<file path="config.mk">
export PLATFORM = ihp-sg13g2
export DESIGN_NAME = regfile_2r1w_flat
export DESIGN_NICKNAME = d
export VERILOG_FILES = /design/src/rtl/regfile_2r1w_if.sv /design/src/rtl/regfile_2r1w.sv /design/src/flat_wrapper.sv
export SDC_FILE = /design/constraint.sdc
export NUM_CORES = 1
export LEC_CHECK = 0
export BUFFER_PORTS_ARGS = -buffer_cell sg13g2_buf_2
export CORE_ASPECT_RATIO = 0.6
export CORE_MARGIN = 20
export CORE_UTILIZATION = 45
export CTS_BUF_LIST = sg13g2_buf_16
export DETAILED_ROUTE_END_ITERATION = 12
export PLACE_DENSITY_LB_ADDON = 0.3
export SLEW_MARGIN = 20
export SYNTH_ARGS = -nofsm -noshare
export SYNTH_HDL_FRONTEND = slang
export SYNTH_SLANG_ARGS = --single-unit
</file>
<file path="constraint.sdc">
create_clock -name clk -period 10.65 [get_ports clk]
set_input_delay 1.5975 -clock clk [delete_from_list [all_inputs] [get_ports clk]]
set_output_delay 1.5975 -clock clk [all_outputs]
set_load 0.01 [all_outputs]
</file>
<file path="src/rtl/regfile_2r1w_if.sv">
// Bus interface for the 2-read / 1-write register file.
// The master drives the write port and both read requests; the slave
// returns the two registered read results.
interface regfile_2r1w_if #(
  parameter int WIDTH = 32,
  parameter int AW    = 4
);
  logic             wen;
  logic [AW-1:0]    waddr;
  logic [WIDTH-1:0] wdata;
  logic             rena;
  logic [AW-1:0]    addra;
  logic [WIDTH-1:0] douta;
  logic             renb;
  logic [AW-1:0]    addrb;
  logic [WIDTH-1:0] doutb;

  modport master (
    output wen, waddr, wdata, rena, addra, renb, addrb,
    input  douta, doutb
  );

  modport slave (
    input  wen, waddr, wdata, rena, addra, renb, addrb,
    output douta, doutb
  );
endinterface

</file>
<file path="src/rtl/regfile_2r1w.sv">
// CPU register file: 2**AW registers of WIDTH bits, one write port and two
// independent read ports with one cycle of latency. A write landing in the
// same cycle as a read of the same address is forwarded to that reader.
// With ZERO0=1, register 0 reads as zero and ignores writes.
// The interface instance must be built with the same WIDTH and AW.
module regfile_2r1w #(
  parameter int WIDTH = 32,
  parameter int AW    = 4,
  parameter bit ZERO0 = 1'b0
) (
  input  logic          clk,
  input  logic          reset,
  regfile_2r1w_if.slave bus
);

  localparam int NREG = 2 ** AW;

  logic [WIDTH-1:0] regs [NREG];
  logic             write_ok;
  logic [WIDTH-1:0] value_a;
  logic [WIDTH-1:0] value_b;

  // A write to register 0 is dropped when it is hardwired to zero.
  assign write_ok = bus.wen && !(ZERO0 && (bus.waddr == '0));

  // Resolve the value each read port will capture: zero register first,
  // then the same-cycle write (bypass), otherwise the stored content.
  always_comb begin
    // NOTE: every variable gets a default at the top of the block so no
    // path leaves it unassigned, which would otherwise infer a latch.
    value_a = regs[bus.addra];
    value_b = regs[bus.addrb];
    if (bus.wen && (bus.waddr == bus.addra)) value_a = bus.wdata;
    if (bus.wen && (bus.waddr == bus.addrb)) value_b = bus.wdata;
    if (ZERO0 && (bus.addra == '0)) value_a = '0;
    if (ZERO0 && (bus.addrb == '0)) value_b = '0;
  end

  // Register array: cleared by reset, updated by the single write port.
  always_ff @(posedge clk or posedge reset) begin
    if (reset) begin
      // NOTE: the storage array is reset as well so no register can ever
      // return X; this keeps it in flops rather than a RAM macro.
      for (int i = 0; i < NREG; i++) regs[i] <= '0;
    end else if (write_ok) begin
      // NOTE: non-blocking assignment so every flop samples pre-edge values.
      regs[bus.waddr] <= bus.wdata;
    end
  end

  // Read port A output register; holds its value while rena is low.
  always_ff @(posedge clk or posedge reset) begin
    if (reset)         bus.douta <= '0;
    else if (bus.rena) bus.douta <= value_a;
  end

  // Read port B output register; holds its value while renb is low.
  always_ff @(posedge clk or posedge reset) begin
    if (reset)         bus.doutb <= '0;
    else if (bus.renb) bus.doutb <= value_b;
  end

endmodule
</file>
<file path="src/flat_wrapper.sv">
// flat-port wrapper written by rule: the top's interface ports become plain ports
module regfile_2r1w_flat 
#(
  parameter int WIDTH = 32,
  parameter int AW    = 4,
  parameter bit ZERO0 = 1'b0
)
  (clk, reset, bus_wen, bus_waddr, bus_wdata, bus_rena, bus_addra, bus_renb, bus_addrb, bus_douta, bus_doutb);
  regfile_2r1w_if #(.WIDTH(WIDTH), .AW(AW)) bus_i ();
  input  logic clk;
  input  logic reset;
  input wire logic [$bits(bus_i.wen)-1:0] bus_wen;
  input wire logic [$bits(bus_i.waddr)-1:0] bus_waddr;
  input wire logic [$bits(bus_i.wdata)-1:0] bus_wdata;
  input wire logic [$bits(bus_i.rena)-1:0] bus_rena;
  input wire logic [$bits(bus_i.addra)-1:0] bus_addra;
  input wire logic [$bits(bus_i.renb)-1:0] bus_renb;
  input wire logic [$bits(bus_i.addrb)-1:0] bus_addrb;
  output wire logic [$bits(bus_i.douta)-1:0] bus_douta;
  output wire logic [$bits(bus_i.doutb)-1:0] bus_doutb;
  assign bus_i.wen = bus_wen;
  assign bus_i.waddr = bus_waddr;
  assign bus_i.wdata = bus_wdata;
  assign bus_i.rena = bus_rena;
  assign bus_i.addra = bus_addra;
  assign bus_i.renb = bus_renb;
  assign bus_i.addrb = bus_addrb;
  assign bus_douta = bus_i.douta;
  assign bus_doutb = bus_i.doutb;
  regfile_2r1w #(.WIDTH(WIDTH), .AW(AW), .ZERO0(ZERO0)) u_core (.clk(clk), .reset(reset), .bus(bus_i));
endmodule
</file>
==> summary.md, run 1 <==
| Metric | Value |
|---|---|
| Congestion Overflow GR | `0` |
| Worst setup skew after layout | `approximately 0.0065 ns` |
| Timing-limited maximum frequency | `252 MHz` |
| Outcome | `finished with violations` |
| Proportion of synthesized chip area in sequential cells | `around 48%` |
| Element type at the critical path end | `register` |
| Clock tree root buffer cell | `buf_16` |
| Net switching power | `between 1 and 1.5 mW` |
| Filler cell count | `between 6000 and 7000` |
| Net Sw Frac | `between 15 and 20%` |
| Kind of critical path | `in -> reg` |
| Fraction of layout cells with a size suffix above 1 | `between 8 and 9%` |
| Maximum clock insertion buffer count | `3` |
| Number of tap cells inserted | `0` |
| Cells after DPL | `2533` |
| Violations in the final reports | `fanout limit` |
| Count of placed standard cells in the final layout, fillers left out | `2630` |
| Final nets | `2673` |
| Routability congestion estimate | `roughly 0.51` |
| Total vias in the final route | `21256` |
| Chip height | `approximately 320 um` |
| Synth cell count leaders | `mux2_1, dfrbpq_1, nor2_1` |
| Number of flip-flops and latches in the synthesized netlist | `roughly 580` |
| Metal4 routed wirelength | `5.43 mm` |
| Worst-case headroom to the max-slew limit | `76.3%` |
| Number of max-slew violations in the final report | `0` |
| Effective utilization at floorplan | `a little under half` |
| CTS tree | `built` |
| N_diodes | `0` |
| Die Footprint | `between 150000 and 200000 um2` |
| Fraction of synthesized cell area taken by the top area cell type | `between 40% and 50%` |
| Kind of launch point of the worst setup path | `input pin` |
| Final setup vio count | `0` |
| Area delta synth->final | `6.33%` |
| Slew @ Worst Pin | `around 0.60 ns` |
| Critical path arrival | `4.15 ns` |
| Width of the die | `505 um` |
| Number of search-and-repair iterations in the first detailed-routing pass | `5` |
| Post-synthesis cell count | `2284` |
| Setup repair after global routing missed its margin | `false` |
| Clock latency of the later-clocked register in the worst-skew pair | `between 0.3 and 0.4 ns` |
| Post-DP HPWL | `106 mm` |
| Tightest Hold Check Type | `reg -> reg` |
| Clock network fraction of design power | `~30%` |
| Post-synthesis cell area | `58400 um2` |
| Count of hold buffers inserted by post-cts repair | `0` |
| Row count | `73` |
| Internal cell power | `roughly 5.4 mW` |
| Post-cts repair resize count | `0` |
| Number of vias per cell after detailed routing | `between 8 and 9` |
| Pin count of the biggest net entering global routing | `17` |
| Number of levels in the clock H-tree | `4` |
| Leak Pwr | `between 4000 and 5000 nW` |
| Avg WL per Cell | `approximately 54 um` |
| Final ANT Viol Nets | `0` |
| Number of port buffers | `about 110` |
| Metal2 layer wirelength in the final routing | `just under 70 mm` |
| Peak VDD IR | `~1.7 mV` |
| Number of buffers created by CTS | `89` |
| Required time of the critical path | `roughly 11 ns` |
| Total GRT Usage | `between 10% and 20%` |
| Number of nets produced by synthesis | `between 2000 and 2500` |
| Number of global-route vias before repair | `around 23000` |
| Mapped Avg Cell Area | `about 26 um2` |
| Drt first-iter violations | `between 1000 and 1500` |
| Maximum fanout along the worst path | `8` |
| Combinational share of power | `between 10% and 20%` |
| Total number of clock tree sinks | `576` |
| Number of top-level pins | `~110` |
| Number of max-capacitance violations reported | `0` |
| Netlist cell types | `29` |
| Clock-pin slew of the registers on the worst-case setup and hold paths | `roughly 0.030 ns` |
| Final Hold Violating Endpoints | `0` |
| Post-CTS setup buffers | `0` |
| Period utilization | `37.2%` |
| Library cell with the highest instance count after synthesis | `mux2_1` |
| DRC viols | `0` |
| Core Box Area | `around 130000 um2` |
| Library cell occupying the most area in the post-synthesis netlist | `dfrbpq_1` |
| Yosys synthesis warning count | `1` |
| Final Critical Period | `about 4.0 ns` |
| Initial antenna violation count | `0` |
| Total Wirelength | `approximately 140 mm` |
| Routed wl Metal3 | `between 70 and 80 mm` |
| Power per cell area | `about 110 nW/um2` |
| First-pass GRT wire length | `just over 200 mm` |
| Area contributors post-synth | `dfrbpq_1, mux2_1, mux4_1` |
| Most used flip-flop cell after synthesis | `dfrbpq_1` |
| Pins over their fanout limit | `1` |
| Sequential power share | `between 50 and 60%` |
| Setup TNS | `0 ns` |
[final cells by class]
class	count	area (um2)	share of cell area (%)
clock buffers	97	4400	7.08
inverters	37	209	0.336
multi-input cells	1394	25300	40.7
flip-flops and latches	576	28200	45.4
repair buffers	526	4020	6.47
[power by group through the flow]
stage	clock network [mW]	registers, mW	logic (mW)
2_1_floorplan	0	3.77	0.728
3_5_place_dp	0	3.82	0.902
3_3_place_gp	0	3.81	0.889
6_report	2.01	3.81	0.916
4_1_cts	2.00	3.80	0.908
5_1_grt	2.08	3.84	0.977
[final timing paths]
kind	start	to	slack, ns	cells after the start
worst max-delay path	bus_addra[2]	u_core.bus.douta[15]$_DFFE_PP0P_	6.68	10
worst min-delay path	u_core.bus.doutb[13]$_DFFE_PP0P_	u_core.bus.doutb[13]$_DFFE_PP0P_	0.31	2
worst max register to register	u_core.regs[123]$_DFFE_PP0P_	u_core.bus.doutb[27]$_DFFE_PP0P_	9.60	4
worst min register to register	u_core.bus.doutb[13]$_DFFE_PP0P_	u_core.bus.doutb[13]$_DFFE_PP0P_	0.31	2
max in group asynchronous	reset	u_core.regs[471]$_DFFE_PP0P_	7.40	9
min in group asynchronous	reset	u_core.regs[420]$_DFFE_PP0P_	1.56	2
[metrics by stage]
stage / area (um2) / power, mW / util, % / setup slack [ns] / hold slack [ns]
detailed placement: 57700 / 4.72 / 45.0 / 6.37 / 0.294
global route: 62100 / 6.90 / 48.5 / 6.65 / 0.322
global placement: 57700 / 4.69 / 45.0 / 6.42 / 0.293
floorplan: 58400 / 4.50 / - / 3.99 / 0.303
CTS: 62100 / 6.71 / 48.5 / 6.80 / 0.305
finish: 62100 / 6.74 / 48.5 / 6.68 / 0.306
[routing by layer]
metal | GRT usage, % | part of all wire, %
Metal5 | 0.0354 | 0.15
Metal3 | 20.0 | 49
Metal4 | 0.608 | 3.8
Metal2 | 24.6 | 47
[worst max-delay path, stage by stage]
cell      delay [ns]
buf_2           0.07
buf_1           0.27
buf_1           0.34
buf_1           0.37
buf_1           0.40
buf_1           0.40
mux4_1          0.32
mux2_1          0.12
a221oi_1        0.13
a221oi_1        0.11
[registers in the layout, summed over array words and instances, names as in the netlist]
signal            flops
u_core.bus.douta     32
u_core.bus.doutb     32
u_core.regs         512
[cells in the final DEF (no fill, tap or decap)]
cell      netlist  final
dfrbpq_1      576    576
nor2b_2         1      1
inv_2           0      1
nand2b_1        7      7
nor2_2          6      6
buf_2          43    112
or4_1          47     47
or3_1          17     17
mux2_1        704    704
a221oi_1      128    128
buf_16         18     97
and2_1          2      2
nand3b_1        1      1
mux4_1        192    192
nand2_2         2      2
buf_1          81    414
nor2b_1         4      4
nor2_1        242    242
inv_1          36     35
xnor2_1         2      2
nand2b_2        1      1
xor2_1          6      6
inv_4           1      1
nor3_2          6      6
nand2_1         6      6
nand3_1         1      1
and3_2          2      2
o21ai_1        17     17
[cells by family after synthesis]
group                     share of synthesized area [%]
AOI/OAI and AO/OA                                  3.44
xor gates and xnor gates                          0.199
buffers and inverters                              8.44
DFF                                                48.3
muxes                                              34.4
and+or+nand+nor                                    5.26
(Power assumes the default switching activity.)
==> run 2: changes to the inputs <==
ABC_AREA = 1   (was not set)
clock period = 3.85 ns   (was 10.65 ns; I/O delays follow)
==> run 2 against run 1 <==
Effect of this change: via count up 58%; combinational power rose to 3.0 times the previous value; largest cell class is now multi-input gates; critical path depth up 6; power rose to 2.7 times the previous value; the flow still finishes with violations (fanout limit); count of clock-buffer cells in the layout unchanged; first-iteration DRC count up 63%; clock skew up 0.0059 ns; synthesized cell count up 110%; worst hold slack worse by 0.019 ns; non-clock buffer count up 231.
==> summary.md, run 2 <==
| Metric | Value |
|---|---|
| Outcome | `finished with violations` |
| Violations in the final reports | `fanout limit` |
| First-pass GRT wire length | `253 mm (+24%)` |
| Post-synthesis cell area | `65600 um2 (+12%)` |
| Final Critical Period | `roughly 2.6 ns` |
| Setup TNS | `0 ns (unchanged)` |
| Kind of launch point of the worst setup path | `input pin` |
| Flip-flop count of the largest register, all copies and words added | `512 (unchanged)` |
| Post-CTS setup buffers | `0 (unchanged)` |
| Area delta synth->final | `5.63%` |
| Yosys synthesis warning count | `1 (unchanged)` |
| Number of max-capacitance violations reported | `0 (unchanged)` |
| Synth cell count leaders | `nand2_1, nand3_1, dfrbpq_1` |
| Final nets | `5332 (+99%)` |
| Pins over their fanout limit | `1 (unchanged)` |
| Maximum fanout along the worst path | `8 (unchanged)` |
| Peak VDD IR | `8.63 mV (+420%)` |
| Leak Pwr | `4960 nW (+7.5%)` |
| Number of vias per cell after detailed routing | `6.37 (-21%)` |
| Critical path arrival | `2.87 ns (-1.28 ns)` |
| Final setup vio count | `0 (unchanged)` |
| Slew @ Worst Pin | `0.993 ns (+0.398 ns)` |
| Final hold slack | `0.287 ns (-0.0194 ns)` |
| Registers with the most flip-flops | `u_core.regs: 512 flops, u_core.bus.douta: 32 flops, u_core.bus.doutb: 32 flops` |
| Number of search-and-repair iterations in the first detailed-routing pass | `5 (unchanged)` |
| Final ANT Viol Nets | `0 (unchanged)` |
| Number of nets produced by synthesis | `4898 (+110%)` |
| Netlist cell types | `27 (-6.9%)` |
| Clock-pin slew of the registers on the worst-case setup and hold paths | `0.03 ns (about the same)` |
| Kind of critical path | `in -> reg` |
| Total Wirelength | `172 mm (+20%)` |
| Chip height | `336 um (+5.2%)` |
| Combinational share of power | `15.0% (+1.4 points)` |
| Final Hold Violating Endpoints | `0 (unchanged)` |
| DRC viols | `0 (unchanged)` |
| Congestion Overflow GR | `0 (unchanged)` |
| Period utilization | `68.6%` |
| Net switching power | `4.19 mW (+220%)` |
| Effective utilization at floorplan | `45.8% (+0.21 points)` |
| Sequential power share | `54.7% (-1.8 points)` |
| Total vias in the final route | `33674 (+58%)` |
| Power per cell area | `266 nW/um2 (+150%)` |
| Pin count of the biggest net entering global routing | `17 (unchanged)` |
| Fraction of synthesized cell area taken by the top area cell type | `43.0% (-5.3 points)` |
| Crit path setup slack, layout | `1.21 ns (-5.48 ns)` |
| Final core utilization | `48.4% (-0.10 points)` |
| Fraction of layout cells with a size suffix above 1 | `8.07% (-0.63 points)` |
| Worst-case headroom to the max-slew limit | `60.4% (-16 points)` |
| Clock network fraction of design power | `30.3% (+0.4 points)` |
| Row count | `77 (+5.5%)` |
| Metal2 layer wirelength in the final routing | `67.1 mm (-0.48%)` |
| Post-Place Setup Slack | `0.928 ns (-5.44 ns)` |
| Proportion of synthesized chip area in sequential cells | `43.0% (-5.3 points)` |
| Number of flip-flops and latches in the synthesized netlist | `576 (unchanged)` |
| Internal cell power | `14.3 mW (+160%)` |
| Number of top-level pins | `113 (unchanged)` |
| Timing-limited maximum frequency | `about 380 MHz` |
| Number of levels in the clock H-tree | `4 (unchanged)` |
| Cells after DPL | `5192 (+100%)` |
| Number of global-route vias before repair | `34467 (+50%)` |
| CTS tree | `built` |
| Clock latency of the later-clocked register in the worst-skew pair | `0.35 ns (+0.02 ns)` |
| Top library cells by usage in the layout, fill and taps aside | `nand2_1, nand3_1, buf_1` |
| Routability congestion estimate | `0.523 (+3.1%)` |
| Routed wl Metal3 | `96.8 mm (+38%)` |
| Post-cts repair resize count | `0 (unchanged)` |
| Maximum clock insertion buffer count | `3 (unchanged)` |
| Die Footprint | `179000 um2 (+11%)` |
| Library cell occupying the most area in the post-synthesis netlist | `dfrbpq_1` |
| Clock tree root buffer cell | `buf_16` |
| Worst reg2reg setup slack | `2.59 ns (-7.01 ns)` |
| Area contributors post-synth | `dfrbpq_1, nand2_1, nand3_1` |
| Count of placed standard cells in the final layout, fillers left out | `5289 (+100%)` |
| Total GRT Usage | `12.2% (+0.96 points)` |
| Total number of clock tree sinks | `576 (unchanged)` |
| Number of port buffers | `112 (unchanged)` |
| Element type at the critical path end | `register` |
| Post-DP HPWL | `136 mm (+28%)` |
| N_diodes | `0 (unchanged)` |
| Highest routed layer | `Metal5` |
| Drt first-iter violations | `2121 (+63%)` |
| Required time of the critical path | `4.08 ns (-6.75 ns)` |
| Count of hold buffers inserted by post-cts repair | `0 (unchanged)` |
| Most frequent standard cell in the layout excluding fill and tap cells | `nand2_1` |
| Setup repair after global routing missed its margin | `false` |
| Core Box Area | `143000 um2 (+12%)` |
| Avg WL per Cell | `32.5 um (-40%)` |
| Number of tap cells inserted | `0 (unchanged)` |
| Initial antenna violation count | `2 (+2)` |
| Number of max-slew violations in the final report | `0 (unchanged)` |
| Worst setup skew after layout | `0.0124 ns (+0.00590 ns)` |
| Tightest Hold Check Type | `reg -> reg` |
| Register with the most flip-flops | `u_core.regs` |
| Post-synthesis cell count | `4849 (+110%)` |
| Most used flip-flop cell after synthesis | `dfrbpq_1` |
| Net Sw Frac | `22.7% (+3.1 points)` |
| Mapped Avg Cell Area | `13.5 um2 (-47%)` |
| Width of the die | `533 um (+5.5%)` |
| Metal4 routed wirelength | `5.73 mm (+5.6%)` |
| Number of buffers created by CTS | `89 (unchanged)` |
| Library cell with the highest instance count after synthesis | `nand2_1` |
[run 2: critical path: stages]
cell and delay, ns:
buf_2 0.13, buf_1 0.22, buf_1 0.28, buf_1 0.16
buf_1 0.16, buf_1 0.21, buf_1 0.20, buf_1 0.20
buf_1 0.20, nand2_1 0.11, nand3_1 0.06, nand3_1 0.08
nand3_1 0.05, nand3_1 0.12, nand2_2 0.05, nand2_2 0.04
[run 2: metal layers]
metal	GRT usage, %	vias up
Metal3	25.0	995
Metal4	0.231	86
Metal5	0.418	-
Metal1	-	16723
Metal2	22.6	15870
[run 2: power groups by stage]
| stage | clock network [mW] | logic, mW | registers, mW |
|---|---|---|---|
| after CTS | 5.56 | 2.70 | 10.1 |
| after global placement | 0 | 2.63 | 10.1 |
| after floorplan | 0 | 1.99 | 10.1 |
| final | 5.59 | 2.77 | 10.1 |
| after detailed placement | 0 | 2.68 | 10.1 |
| after global routing | 5.79 | 3.07 | 10.2 |
[run 2: metrics by stage]
stage / power [mW] / area (um2)
2_1_floorplan: 12.1 / 65600
3_3_place_gp: 12.8 / 64900
3_5_place_dp: 12.8 / 64900
4_1_cts: 18.4 / 69300
5_1_grt: 19.0 / 69300
6_report: 18.5 / 69300
[run 2: area by class of cell]
class / instances / area (um2)
Inverter: 445 / 2520
Fill cell: 8660 / 74000
Timing Repair Buffer: 757 / 5730
Sequential cell: 576 / 28200
Multi-Input combinational cell: 3414 / 28500
Clock buffer: 97 / 4400
[run 2: cell families after synthesis]
family          share of synthesized area [%]
compound gates                           8.66
xor+xnor                               0.0885
buf+inv                                  13.6
flops                                    43.0
simple gates                             34.6
[run 2: final timing paths]
path	cells after the start	to	startpoint
worst min register to register	2	u_core.regs[481]$_DFFE_PP0P_	u_core.regs[481]$_DFFE_PP0P_
min in group asynchronous	3	u_core.bus.doutb[20]$_DFFE_PP0P_	reset
worst min-delay path	2	u_core.regs[481]$_DFFE_PP0P_	u_core.regs[481]$_DFFE_PP0P_
worst max register to register	8	u_core.bus.doutb[15]$_DFFE_PP0P_	u_core.regs[79]$_DFFE_PP0P_
max in group asynchronous	7	u_core.regs[317]$_DFFE_PP0P_	reset
worst max-delay path	16	u_core.bus.douta[9]$_DFFE_PP0P_	bus_addra[2]
